`src/rtl/spin_line_scheduler.sv`:
```
// +----------------------------------------------------------------------------+
// | Module      : spin_line_scheduler                                          |
// | Description : Hall-index locked frame/line strobe generator for the        |
// |               TLC5957 line driver. Optional macro SPIN_SCHED_AVG_EN        |
// |               averages the last two accepted gaps before slotting.         |
// | Revision    : 1.0 - initial release                                        |
// +----------------------------------------------------------------------------+
`default_nettype none

module spin_line_scheduler #(
  parameter int LINES       = 128,
  parameter int LINES_BITS  = 7,
  parameter int PERIOD_BITS = 24,
  parameter int MIN_PERIOD  = 131072
) (
  input  logic                   sclk,
  input  logic                   rst_n,
  input  logic                   enable,
  input  logic                   hall,
  output logic                   frame_pulse,
  output logic                   line_pulse,
  output logic [LINES_BITS-1:0]  line_index,
  output logic                   locked,
  output logic [PERIOD_BITS-1:0] period
);

  localparam logic [PERIOD_BITS-1:0] c_max_period = '1;
  localparam logic [PERIOD_BITS-1:0] c_one        = PERIOD_BITS'(1);
  localparam logic [PERIOD_BITS:0]   c_min_period = (PERIOD_BITS+1)'(MIN_PERIOD);
  localparam logic [LINES_BITS-1:0]  c_last_line  = LINES_BITS'(LINES-1);

  typedef enum logic [1:0] {
    ST_IDLE    = 2'd0,
    ST_ACQUIRE = 2'd1,
    ST_MEASURE = 2'd2,
    ST_RUN     = 2'd3
  } state_t;

  state_t                 r_state;
  state_t                 w_state_next;
  logic                   w_start;
  logic [2:0]             r_sync;
  logic                   w_idx;
  logic [PERIOD_BITS-1:0] r_cnt;
  logic [PERIOD_BITS-1:0] r_interval;
  logic [PERIOD_BITS-1:0] r_timer;
  logic [LINES_BITS-1:0]  r_line_next;
  logic                   r_active;
  logic [PERIOD_BITS:0]   w_gap_full;
  logic [PERIOD_BITS-1:0] w_gap;
  logic [PERIOD_BITS-1:0] w_period_p;
  logic                   w_accept;
  logic                   w_stall;

  // r_sync[1:0] is the synchronizer, r_sync[2] the edge-detect history
  assign w_idx      = r_sync[1] & ~r_sync[2];
  assign w_gap_full = {1'b0, r_cnt} + (PERIOD_BITS+1)'(1);
  assign w_gap      = (r_cnt == c_max_period) ? c_max_period : r_cnt + c_one;
  assign w_accept   = w_idx && (w_gap_full >= c_min_period);
  assign w_stall    = (r_cnt == c_max_period);
  assign locked     = (r_state == ST_RUN);

`ifdef SPIN_SCHED_AVG_EN
  logic [PERIOD_BITS-1:0] r_prev_gap;
  logic [PERIOD_BITS-1:0] w_prev_sel;
  logic [PERIOD_BITS:0]   w_sum;

  // On the first lock there is no history, so the current gap stands in
  assign w_prev_sel = (r_state == ST_RUN) ? r_prev_gap : w_gap;
  assign w_sum      = {1'b0, w_prev_sel} + {1'b0, w_gap};
  assign w_period_p = PERIOD_BITS'(w_sum >> 1);

  always_ff @(posedge sclk or negedge rst_n) begin
    if (!rst_n) begin
      r_prev_gap <= '0;
    end else if (w_start) begin
      r_prev_gap <= w_gap;
    end
  end
`else
  assign w_period_p = w_gap;
`endif

  always_ff @(posedge sclk or negedge rst_n) begin
    if (!rst_n) begin
      r_state <= ST_IDLE;
    end else begin
      r_state <= w_state_next;
    end
  end

  always_comb begin
    w_state_next = r_state;
    w_start      = 1'b0;
    case (r_state)
      ST_IDLE: begin
        if (enable) w_state_next = ST_ACQUIRE;
      end
      ST_ACQUIRE: begin
        if (w_accept) w_state_next = ST_MEASURE;
      end
      ST_MEASURE, ST_RUN: begin
        if (w_stall) begin
          w_state_next = ST_ACQUIRE;
        end else if (w_accept) begin
          w_state_next = ST_RUN;
          w_start      = 1'b1;
        end
      end
      default: w_state_next = ST_IDLE;
    endcase
    if (!enable) begin
      w_state_next = ST_IDLE;
      w_start      = 1'b0;
    end
  end

  always_ff @(posedge sclk or negedge rst_n) begin
    if (!rst_n) begin
      r_sync      <= '0;
      r_cnt       <= '0;
      r_interval  <= '0;
      r_timer     <= '0;
      r_line_next <= '0;
      r_active    <= 1'b0;
      frame_pulse <= 1'b0;
      line_pulse  <= 1'b0;
      line_index  <= '0;
      period      <= '0;
    end else begin
      r_sync      <= {r_sync[1:0], hall};
      frame_pulse <= w_start;
      line_pulse  <= 1'b0;
      if (w_accept) begin
        r_cnt <= '0;
      end else if (!w_stall) begin
        r_cnt <= r_cnt + c_one;
      end
      // An index always restarts the revolution, pre-empting any pending line
      if (w_start) begin
        period      <= w_period_p;
        r_interval  <= w_period_p >> LINES_BITS;
        r_timer     <= '0;
        r_line_next <= '0;
        r_active    <= 1'b1;
      end else if (r_active && (r_state == ST_RUN) && (w_state_next == ST_RUN)) begin
        if (r_timer == '0) begin
          line_pulse  <= 1'b1;
          line_index  <= r_line_next;
          r_line_next <= r_line_next + LINES_BITS'(1);
          r_timer     <= (r_interval == '0) ? '0 : r_interval - c_one;
          if (r_line_next == c_last_line) r_active <= 1'b0;
        end else begin
          r_timer <= r_timer - c_one;
        end
      end else if (w_state_next != ST_RUN) begin
        r_active <= 1'b0;
      end
    end
  end

endmodule

`default_nettype wire
```
`config.mk`:
```
export PLATFORM = ihp-sg13g2
export DESIGN_NAME = spin_line_scheduler
export DESIGN_NICKNAME = d
export VERILOG_FILES = /design/src/rtl/spin_line_scheduler.sv
export SDC_FILE = /design/constraint.sdc
export NUM_CORES = 1
export LEC_CHECK = 0
export BUFFER_PORTS_ARGS = -buffer_cell sg13g2_buf_2
export CAP_MARGIN = 10
export CELL_PAD_IN_SITES_DETAIL_PLACEMENT = 1
export CELL_PAD_IN_SITES_GLOBAL_PLACEMENT = 1
export CORE_MARGIN = 20
export CORE_UTILIZATION = 30
export DETAILED_ROUTE_END_ITERATION = 10
export GPL_TIMING_DRIVEN = 0
export PLACE_DENSITY_LB_ADDON = 0.12
export REMOVE_ABC_BUFFERS = 1
export SLEW_MARGIN = 20
export SYNTH_ARGS = -nofsm -noshare
export SYNTH_HDL_FRONTEND = slang
export SYNTH_SLANG_ARGS = --single-unit
```
`constraint.sdc`:
```
create_clock -name sclk -period 1.8 [get_ports sclk]
set_clock_uncertainty 0.15 [all_clocks]
set_input_delay 0.36 -clock sclk [delete_from_list [all_inputs] [get_ports sclk]]
set_output_delay 0.36 -clock sclk [all_outputs]
set_load 0.02 [all_outputs]
```
==> results of run 1 <==
## stage by stage
step | cells | util (%)
2_1_floorplan | 485 | -
3_3_place_gp | 522 | 30.19
3_5_place_dp | 571 | 31.39
4_1_cts | 614 | 35.38
5_1_grt | 645 | 37.45
6_report | 645 | 37.45
## cells by family (layout without fill, tap and decap cells)
group,count (synthesis),after routing,share of synthesized area (%)
buffers and inverters,50,169,5.917
AOI/OAI and AO/OA,111,111,11.61
xor gates and xnor gates,33,33,5.295
and+or+nand+nor,224,224,23.47
muxes,14,14,2.808
DFF,94,94,50.91
## cells in the final DEF (no fill, tap or decap), types with 4 or more instances in the layout
master / synthesis / layout
nand2_1: 55 / 49
nor4_1: 12 / 8
nand2b_1: 6 / 6
dfrbpq_2: 0 / 10
nand4_1: 17 / 17
inv_1: 8 / 10
mux2_1: 14 / 14
nand2_2: 2 / 8
nand3_1: 11 / 11
nor2b_1: 9 / 9
buf_16: 0 / 22
and2_1: 17 / 16
a21oi_1: 40 / 36
nor4_2: 6 / 10
a21o_1: 4 / 4
a22oi_1: 13 / 13
nor2_1: 37 / 36
nor3_1: 17 / 16
or2_1: 7 / 7
buf_2: 15 / 51
nand3b_1: 4 / 4
buf_8: 4 / 10
or4_1: 6 / 5
xor2_1: 15 / 15
xnor2_1: 18 / 18
o21ai_1: 53 / 53
buf_1: 9 / 65
a21oi_2: 0 / 4
buf_4: 13 / 9
or3_1: 6 / 6
dfrbpq_1: 94 / 84
## power breakdown
group	internal (mW)	total (mW)	switching [mW]
Sequential	2.80	2.81	0.00156
Combinational	0.00923	0.0442	0.0348
Clock	1.33	1.98	0.643
## state kept, by name (all words and copies together), names as in the netlist
register / count
r_line_next: 7
period: 24
r_active: 1
r_sync: 3
r_timer: 24
r_cnt: 24
line_pulse: 1
r_state: 2
line_index: 7
frame_pulse: 1
## per-layer routing
metal	up-vias	wire, um
Metal1	2157	-
Metal2	1950	11870
Metal3	46	8678
Metal4	0	376
Metal5	-	0
## final timing paths
check | start | to | slack [ns] | cells past startpoint
max | r_cnt[2] | period[22] | 0.02 | 12
min | r_sync[0] | r_sync[1] | 0.04 | 0
max reg2reg | r_cnt[2] | period[22] | 0.02 | 12
min reg2reg | r_sync[0] | r_sync[1] | 0.04 | 0
max in group asynchronous | rst_n | r_timer[13] | 0.44 | 5
min in group asynchronous | rst_n | r_cnt[4] | 0.40 | 3
## repair_timing
item	4_1_cts	5_1_grt
setup buffers	24	32
endpoints found under the setup margin	85	66
pin swaps	14	28
gates resized for setup	48	49
cloned	0	0
hold buffers	1	0
hold endpoints to repair	1	0
## worst reg2reg max path: stages (launching register included)
cell,delay [ns]
dfrbpq_2,0.20
nand4_1,0.12
buf_2,0.12
nor4_2,0.22
a21o_1,0.20
buf_8,0.09
buf_16,0.06
nand2_2,0.07
buf_8,0.10
buf_16,0.08
inv_16,0.03
buf_16,0.07
mux2_1,0.15
## layout make-up
| class | count | share of cell area, % |
|---|---|---|
| inverter | 9 | 0.7069 |
| clock inverter | 2 | 0.09864 |
| sequential | 94 | 41.89 |
| clock buffer | 17 | 6.789 |
| timing repair buffer | 141 | 14.19 |
| multi-input combinational | 382 | 36.33 |
==> results.txt, run 1 <==
The tools report the setup slack after layout as 0.01620 ns. The first global-routing pass estimated 31.56 mm of wire. The tools report the global routing Metal4 resource utilization as 0%. After routing the design area is 0.01104 mm2. After clock tree synthesis, the clock-pin slew on the worst setup and hold paths is 0.03 ns. In this run the cell area of the synthesized design comes to 0.009047 mm2. The total of warnings raised by yosys is 1, and the leakage dissipation is 1174 nW. The logs give 45 for the number of rows in the core area and 0.009253 mm2 for the area of placed instances.

The layout has 2029 filler cells. Counting stages on the worst path, the most repeated cell is buf_16. For the sequential cell area, the log shows 0.004623 mm2. The logs give 0 for the final hold violation count and 2 for the number of buffers between clock root and the deepest sink.

The number of antenna violations at the first check in global routing is 0, and the ratio of routed vias to standard cells is 6.439. The largest individual stage delay along the critical path comes from the cell nor4_2. At the end of routability-driven placement, the weighted congestion stood at 0.4762. Setup total negative slack on the finished layout was measured at 0 ns. At the end of the flow, the number of nets in the layout was 649.

The run gives 38 as the I/O pin count. Setup repair after global routing could not meet its margin everywhere. The prevailing post-synth register cell is dfrbpq_1.

The total buffers and inverters traversed by the critical path is 7, and the remaining routing DRC violations is 0. The initial detailed-routing violation count was 196; the multi-input logic area was 0.004010 mm2. The global route total overflow came out at 0. The area added between synthesis and finish works out to 22.00%. The biggest area contributor in the post-synthesis netlist is dfrbpq_1. Once detail routing completed, the nets flagged for antenna violations numbered 0. The tools report the core footprint as 0.02947 mm2. The tap cell instance count came out at 0. The number of detailed-route iterations in the first pass was 4; the die width was 213.7 um. The checks that failed: max-fanout violations.

In this design, the largest share of critical-path delay is due to buffers and inverters. Sorting the synthesized cells by how often they occur yields 94 x dfrbpq_1, 55 x nand2_1, 53 x o21ai_1, 40 x a21oi_1, 37 x nor2_1. The maximum net fanout on the critical path works out to 6.

After legalization and detailed placement, the total HPWL measured 15.52 mm. The floorplan step defined a die boundary enclosing 0.04565 mm2. In this run the most used layer during global routing was Metal2. The run gives 0 as the number of endpoints failing setup at the final stage.

For this design the ratio of total power to cell area is 437.4 mW/mm2. For the maximum frequency from static timing analysis, the log shows 0.5606 GHz. The via count of the first global-routing pass was 4394. The arrival time reported for the critical path endpoint was 1.83 ns; the proportion of synthesized chip area in sequential cells was 50.91%. The cell with the most instances after synthesis is dfrbpq_1. Maximum number of pins on one net before global-route repair: 17. The clock tree root driver cell was buf_8.

On the worst path, the slowest cell contributes a delay of 0.22 ns. The logs give 4 for the number of levels the H-tree was split into and 88.91% for the headroom to the max-slew limit. Required arrival time at the worst endpoint: 1.84 ns. For the pin with the worst max-slew slack, the measured transition is 0.2782 ns.

Max-cap violations in this run came to 0. The clock period minus final worst setup slack is 1.784 ns. IR analysis of the VDD net gives a maximum drop of 7.466 mV. The number of pins exceeding their max-slew limit in the final report is 0, and the antenna diode instance count is 0. Across all layers, the routed design uses 4153 vias. In the global route stage, Metal3 resource usage came out at 9.367%.

The worst-skew pair later-pin latency was 0.31 ns; the count of mapped cells out of synthesis was 526. The worst setup path is of the reg2reg kind. TritonCTS built the clock tree. The part of the cycle the worst path needs was 99.10%. Traced cell by cell, the critical path runs through nand4_1 -> buf_2 -> nor4_2 -> a21o_1 -> buf_8 -> buf_16 -> nand2_2 -> buf_8 -> buf_16 -> inv_16 -> buf_16 -> mux2_1.

The number of clock buffers added by TritonCTS is 17. After synthesis, the cell types taking the most area are dfrbpq_1 51%, o21ai_1 5.3%, nand2_1 4.4%, a21oi_1 4.0%, nor2_1 3.0%. The total design power is 4.828 mW. The logs give 1 for the max-fanout violation count and 6.268% for the aggregate global-route resource usage. Cells with a size suffix above 1 make up 21.09% of the layout. The routed wire length per instance works out to 32.44 um.

The tools report the Metal2 global-route usage as 16.52%. The height of the die works out to 213.7 um. In this run the worst hold path is classified as reg2reg.

The final hold slack was 0.04234 ns. Once the floorplan was initialized, standard cells occupied 30.69% of the core. The run finished, with violations left. In this run the tool buffered the top-level ports with 37 buffer cells.

Timing analysis after detailed placement gives a worst setup slack of -1.301 ns. The number of storage elements in the synthesis netlist was 94. Averaged over all synthesized cells, the footprint is 17.20 um2. Summed over its instances, the top area cell type makes up 50.91% of the synthesized netlist area. The netlist uses 35 different library cells. STA classifies the critical path endpoint as a register. The tree built by TritonCTS fans out to 94 sinks. STA classifies the critical path startpoint as a register. The routed design has 20.93 mm of wire.
No activity file was read; power rests on OpenSTA's default activity.
==> inputs of run 2 (changes only) <==
==> constraint.sdc (replaced) <==
create_clock -name sclk -period 2.1 [get_ports sclk]
set_clock_uncertainty 0.15 [all_clocks]
set_input_delay 0.42 -clock sclk [delete_from_list [all_inputs] [get_ports sclk]]
set_output_delay 0.42 -clock sclk [all_outputs]
set_load 0.02 [all_outputs]
==> run 2 against run 1 <==
  * Routed wire length is 3.1% lower
  * Via count is 2.9% lower
  * Critical path depth is 4 lower
  * Register-to-register slack better by 0.08 ns
  * Sequential power is 15% lower
  * The flow still finishes with violations (max-fanout violations)
  * Largest cell class unchanged
  * Clock power is 14% lower
  * Cell count is 6.8% lower
  * Non-clock buffer count is 44 lower
==> results.txt, run 2 (synthesized netlist as in run 1, its figures left out) <==
The via count of the first global-routing pass was 4339 (-1.3%); the remaining antenna violation count after routing was 0 (unchanged). The detailed-placement wirelength estimate is 15.52 mm (unchanged), and the global-route wire length before repair is 31.03 mm (-1.7%). For the initial core utilization, the log shows 30.69% (unchanged). The logs give 0.004612 mm2 (-0.24%) for the sequential cell area and 4.139 mW (-14%) for the total design power. The height of the die was 213.7 um (unchanged); the cell area power density was 405.6 mW/mm2 (-7.3%). Slowest stage cell on the critical path: nor4_2.

The flow ran to the end, but the final reports show violations. For the core footprint, the log shows 0.02947 mm2 (unchanged). The type of the most critical hold path is reg2reg. The tools report the clock tree root driver cell as buf_8. The clock sink count was 94 (unchanged). The library cells used most frequently in the layout, excluding fill and tap cells, are 90 x dfrbpq_1, 55 x nand2_1, 53 x o21ai_1.

The count of maximum capacitance violations was 0 (unchanged). For the number of endpoints failing setup at the final stage, the log shows 0 (unchanged). For the summed negative setup slack over all endpoints, the log shows 0 ns (unchanged).

The biggest cell delay along the critical path works out to 0.30 ns (+0.08 ns). The clock buffer count from CTS is 17 (unchanged), and the global route total overflow is 0 (unchanged). Setup repair after global routing left no endpoint under its margin.

The max-fanout violation count was 1 (unchanged). The largest registers in the layout are period (24), r_cnt (24), r_timer (24). The headroom to the max-slew limit came out at 82.35% (-6.6 points). Among cell families on the critical path, the largest total delay comes from simple AND/OR/NAND/NOR gates. The run gives 6.159% (-0.11 points) as the aggregate global-route resource usage. The tools report the antenna diode instance count as 0 (unchanged). The multi-input logic area is 0.003932 mm2 (-1.9%). TritonCTS built the clock tree. The area of placed instances was 0.009253 mm2 (unchanged). The critical path endpoint category is a register. The count of input and output buffers was 37 (unchanged). The run gives 0.4995 GHz (-11%) as the maximum frequency from static timing analysis. Relative to the synthesized area, the layout overhead comes to 12.82%. The tools report the total routed wirelength as 20.29 mm (-3.1%). The part of the cycle the worst path needs was 95.34% (-3.8 points); the share of post-route cells with drive strength above 1 was 15.47% (-5.6 points).

The run gives 0.04565 mm2 (unchanged) as the die area. The logs give 4 (unchanged) for the number of levels the H-tree was split into and 4 (unchanged) for the number of detailed-route iterations in the first pass. The worst ir drop on vdd is 6.374 mV (-15%). The signal on the critical path passes through nor4_2 -> nand2_2 -> nor3_2 -> buf_2 -> nand3_1 -> nor2_2 -> buf_1 -> mux2_1. The total buffers and inverters traversed by the critical path is 2 (-5).

The clock slew at the register clock pins of the worst setup and hold paths is 0.03 ns (about the same). The via count of the routed design is 4033 (-2.9%). The worst setup path is launched from a register.

The required arrival time at the worst endpoint came out at 2.14 ns (+0.30 ns). The ratio of routed vias to standard cells was 6.710 (+4.2%). The checks that failed: max-fanout violations. The maximum net fanout on the critical path was 8 (+2). The routed wire length per instance was 33.75 um (+4.0%). The number of antenna violations at the first check in global routing came out at 0 (unchanged).

The run gives 605 (-6.8%) as the final net count. The final weighted congestion of routability-driven global placement came out at 0.4762 (unchanged). The logs give 0 (unchanged) for the tap cell instance count and 145 (-26%) for the initial detailed-routing violation count.

Remaining routing DRC violations: 0 (unchanged). Arrival time reported for the critical path endpoint: 2.04 ns (+0.21 ns). The leakage dissipation is 1212 nW (+3.2%), and the fill cell total of the finished layout is 2066 (+1.8%).

The final hold violation count is 0 (unchanged). The maximum number of pins on one net before global-route repair was 17 (unchanged); the slew at the pin with the worst max-slew slack was 0.4425 ns (+0.1643 ns). The finished layout cell area was 0.01021 mm2 (-7.5%). The logs give 571 (unchanged) for the number of placed instances with taps included and 45 (unchanged) for the number of rows in the core area.

The filler-free cell count of the finished design was 601 (-6.8%); the final hold slack was 0.04239 ns (+0.00005810 ns). The die width is 213.7 um (unchanged). The worst setup path is of the reg2reg kind. The number of buffers between clock root and the deepest sink was 2 (unchanged). The library cell used most frequently in the layout, excluding fill and tap cells, is dfrbpq_1.

The number of pins exceeding their max-slew limit in the final report is 0 (unchanged). The worst-skew pair later-pin latency is 0.31 ns (about the same). The clock period minus final worst setup slack works out to 2.002 ns (+0.2183 ns).

For the I/O pin count, the log shows 38 (unchanged).
[run 2: cell types whose count changed in the layout (fill, tap and decap cells not counted), sizes merged]
cell / delta
buf: -44
[run 2: path summary, 6_finish.rpt]
check | startpoint | endpoint | slack (ns) | cells past startpoint
max in group asynchronous | rst_n | r_timer[14] | 0.70 | 5
min reg2reg | r_sync[0] | r_sync[1] | 0.04 | 0
max | r_timer[1] | line_index[5] | 0.1 | 8
min in group asynchronous | rst_n | r_cnt[4] | 0.46 | 3
min | r_sync[0] | r_sync[1] | 0.04 | 0
max reg2reg | r_timer[1] | line_index[5] | 0.1 | 8
[run 2: where the power goes]
part           internal [mW]  switching (mW)
Sequential              2.40         0.00142
Combinational        0.00792          0.0296
Clock                   1.14           0.552
[run 2: stage by stage]
stage	utilization, %	setup WS (ns)
floorplan	-	-0.4409
global placement	30.19	-1.702
detailed placement	31.39	-1.001
CTS	34.35	0.01308
global route	34.63	0.005336
finish	34.63	0.09791
[run 2: routing by layer]
metal	vias to the layer above	wire length [um]	track usage [%]	share of wire (%)
Metal3	42	8583	9.344	42
Metal2	1921	11430	16.05	56
Metal4	0	276	0	1.4
Metal5	-	0	0	0
Metal1	2070	-	-	-
[run 2: timing repair]
action,4_1_cts,5_1_grt
hold endpoints to repair,0,1
setup buffers,9,3
pin swaps,5,5
hold buffers,0,1
gates resized for setup,14,13
endpoints found under the setup margin,65,42
[run 2: final cells by class]
type | count | area share [%]
multi-input cells | 382 | 38.52
flip-flops and latches | 94 | 45.19
inverters | 9 | 0.5333
clock inverters | 2 | 0.1067
repair buffers | 97 | 8.302
clock buffers | 17 | 7.342
==> inputs of run 3 (changes only) <==
--- a/config.mk
+++ b/config.mk
@@ -6,11 +6,11 @@
 export NUM_CORES = 1
 export LEC_CHECK = 0
 export BUFFER_PORTS_ARGS = -buffer_cell sg13g2_buf_2
-export CAP_MARGIN = 10
 export CELL_PAD_IN_SITES_DETAIL_PLACEMENT = 1
 export CELL_PAD_IN_SITES_GLOBAL_PLACEMENT = 1
 export CORE_MARGIN = 20
 export CORE_UTILIZATION = 30
+export CTS_BUF_LIST = sg13g2_buf_2 sg13g2_buf_4 sg13g2_buf_8
 export DETAILED_ROUTE_END_ITERATION = 10
 export GPL_TIMING_DRIVEN = 0
 export PLACE_DENSITY_LB_ADDON = 0.12
==> run 3 against run 2 <==
  * The flow still finishes with violations (max-fanout violations)
  * Global-route usage hardly changed
  * Design area shrank 3.3%
  * Via count fell by 0.12%
  * Sequential power hardly changed
  * Register-to-register slack better by 0.05 ns
  * Fmax is 2.7% higher
  * Routed wire length up 0.29%
  * Worst setup slack gained 0.053 ns
  * Largest power group unchanged
  * Highest routed layer unchanged
==> results.txt, run 3 (synthesized netlist as in run 1, its figures left out) <==
Routed wire length per instance: 33.68 um (-0.21%). Grouping stages by cell kind, the critical path spends the most delay in buffers and inverters. The sequential share of power is 68.8% (+11 points). The slew at the pin with the worst max-slew slack is 0.4350 ns (-0.007495 ns), and the global-route wire length before repair is 31.22 mm (+0.60%).

The tools report the fill cell total of the finished layout as 2089 (+1.1%). Part of the total power dissipated in combinational logic: 1.1% (+0.2 points). The run gives 4342 (+0.069%) as the via count of the first global-routing pass. The total routed wirelength is 20.35 mm (+0.29%). Clock tree root driver cell: buf_8.

Clock share of power: 30.1% (-11 points). The logs give 33.48% (-1.1 points) for the fraction of the core area covered by cells at the end of the flow and 2 (unchanged) for the number of buffers between clock root and the deepest sink. TritonCTS built the clock tree. The final reports fail on max-fanout violations. The tools report the number of levels the H-tree was split into as 4 (unchanged). The run gives 144 (-0.69%) as the initial detailed-routing violation count. The internal power consumption came out at 3.000 mW (-16%). In the layout the commonest cells are 93 x dfrbpq_1, 55 x nand2_1, 53 x o21ai_1. The run gives 0.04565 mm2 (unchanged) as the die area. The slowest stage cell on the critical path is dfrbpq_1. For the number of hold buffers added after CTS, the log shows 0 (unchanged). The clock slew at the register clock pins of the worst setup and hold paths is 0.03 ns (about the same). The part of the cycle the worst path needs was 92.80% (-2.5 points). The critical path goes through nand4_1 -> buf_2 -> nor4_2 -> a21o_2 -> buf_4 -> nand2_2 -> buf_2 -> buf_8 -> inv_4 -> buf_4 -> buf_2 -> nor3_1.

Compared with the post-synthesis result, the final layout area differs by 9.085%. Via count of the routed design: 4028 (-0.12%). The top layer reached by signal wires is Metal4.

In the final layout, the registers with the most flip-flops are period (24), r_cnt (24), r_timer (24). The total buffers and inverters traversed by the critical path came out at 7 (+5). The maximum frequency from static timing analysis is 0.5131 GHz (+2.7%), and the total design power is 3.490 mW (-16%). The share of post-route cells with drive strength above 1 came out at 14.90% (-0.57 points). Setup repair after global routing left no endpoint under its margin. The switching part of the total power is 14.03% (-0.065 points), and the final weighted congestion of routability-driven global placement is 0.4762 (unchanged). The run gives 38 (unchanged) as the I/O pin count.

For the maximum number of pins on one net before global-route repair, the log shows 17 (unchanged). The logs give 45 (unchanged) for the number of rows in the core area and 15.52 mm (unchanged) for the detailed-placement wirelength estimate. The critical path endpoint category was a register. The logs give 8.634 mm (+0.59%) for the total length of routed Metal3 wires and 0 (unchanged) for the remaining routing DRC violations. The logs give 0.23 ns (-0.08 ns) for the worst-skew pair later-pin latency and 1222 nW (+0.85%) for the leakage dissipation. The ratio of routed vias to standard cells was 6.669 (-0.62%). Aggregate global-route resource usage: 6.172% (+0.013 points). The path type of the worst setup path was reg2reg.

Tap cell instance count: 0 (unchanged). The remaining antenna violation count after routing is 0 (unchanged). The worst hold path belongs to the class reg2reg. The summed negative setup slack over all endpoints is 0 ns (unchanged).

The core footprint is 0.02947 mm2 (unchanged). The routed length on Metal2 was 11.57 mm (+1.3%); the initial core utilization was 30.69% (unchanged). The count of maximum capacitance violations is 0 (unchanged). Maximum net fanout on the critical path: 8 (unchanged). The number of antenna violations at the first check in global routing is 0 (unchanged), and the count of input and output buffers is 37 (unchanged). The Metal4 wire length is 138 um (-50%), and the height of the die is 213.7 um (unchanged). The worst ir drop on vdd is 4.432 mV (-30%).

By instance count, the cell type seen most on the critical path is buf_2. The max-fanout violation count is 1 (unchanged). The clock sink count is 94 (unchanged). The tools report the arrival time reported for the critical path endpoint as 1.91 ns (-0.13 ns). The library cell used most frequently in the layout, excluding fill and tap cells, is dfrbpq_1. The switching power was 0.4895 mW (-16%). The flow ran to the end, but the final reports show violations.

Biggest cell delay along the critical path: 0.24 ns (-0.06 ns). The tools report the number of pins exceeding their max-slew limit in the final report as 0 (unchanged). The cell area power density is 353.7 mW/mm2 (-13%), and the number of endpoints failing setup at the final stage is 0 (unchanged). The required arrival time at the worst endpoint is 2.07 ns (-0.07 ns), and the clock period minus final worst setup slack is 1.949 ns (-0.05325 ns).

The run gives 17 (unchanged) as the clock buffer count from CTS. The final hold slack is 0.04289 ns (+0.0004975 ns), and the antenna diode instance count is 0 (unchanged). The final net count came out at 608 (+0.50%). The die width works out to 213.7 um (unchanged). The tools report the headroom to the max-slew limit as 82.65% (+0.30 points).

The number of detailed-route iterations in the first pass came out at 4 (unchanged). The tools report the startpoint type of the worst setup path as a register. The global route total overflow came out at 0 (unchanged). The tools report the final hold violation count as 0 (unchanged).
[run 3: metal layers]
layer / vias to the layer above / GRT usage (%)
Metal2: 1928 / 15.86
Metal4: 0 / 0
Metal3: 25 / 9.534
Metal1: 2075 / -
Metal5: - / 0
[run 3: repair_timing]
action | CTS | global route
hold endpoints to repair | 0 | 0
setup endpoints to repair | 65 | 36
setup buffers | 9 | 7
gates resized for setup | 14 | 9
pin swaps | 5 | 3
gates cloned | 0 | 0
[run 3: power groups by stage]
stage / Sequential [mW] / Clock, mW / Combinational [mW]
CTS: 2.40 / 1.08 / 0.0384
global route: 2.40 / 1.14 / 0.0413
floorplan: 2.43 / 0 / 0.00214
finish: 2.40 / 1.05 / 0.0367
detailed placement: 2.42 / 0 / 0.0383
global placement: 2.43 / 0 / 0.0290
[run 3: area by class of cell]
| cell class | count | area (um2) | area share (%) |
|---|---|---|---|
| sequential | 94 | 4607 | 46.68 |
| clock buffer | 17 | 401.0 | 4.063 |
| timing repair buffer | 100 | 863.7 | 8.752 |
| multi-input combinational | 382 | 3932 | 39.84 |
| inverter | 9 | 54.43 | 0.5516 |
| clock inverter | 2 | 10.89 | 0.1103 |
[run 3: path summary, 6_finish.rpt]
check,slack [ns],cells past startpoint,startpoint,endpoint
setup / recovery,0.15,12,r_cnt[1],r_timer[23]
hold / removal,0.04,0,r_sync[0],r_sync[1]
setup reg to reg,0.15,12,r_cnt[1],r_timer[23]
hold reg to reg,0.04,0,r_sync[0],r_sync[1]
max in group asynchronous,0.64,5,rst_n,line_index[3]
min in group asynchronous,0.53,3,rst_n,r_cnt[8]
[run 3: through the flow]
stage,setup WS [ns],cell area [um2],std cells
final,0.1512,9869,604
after global routing,0.01145,9869,604
after CTS,0.01590,9776,597
after detailed placement,-1.001,9253,571
after global placement,-1.702,8898,522
after floorplan,-0.4409,8562,485
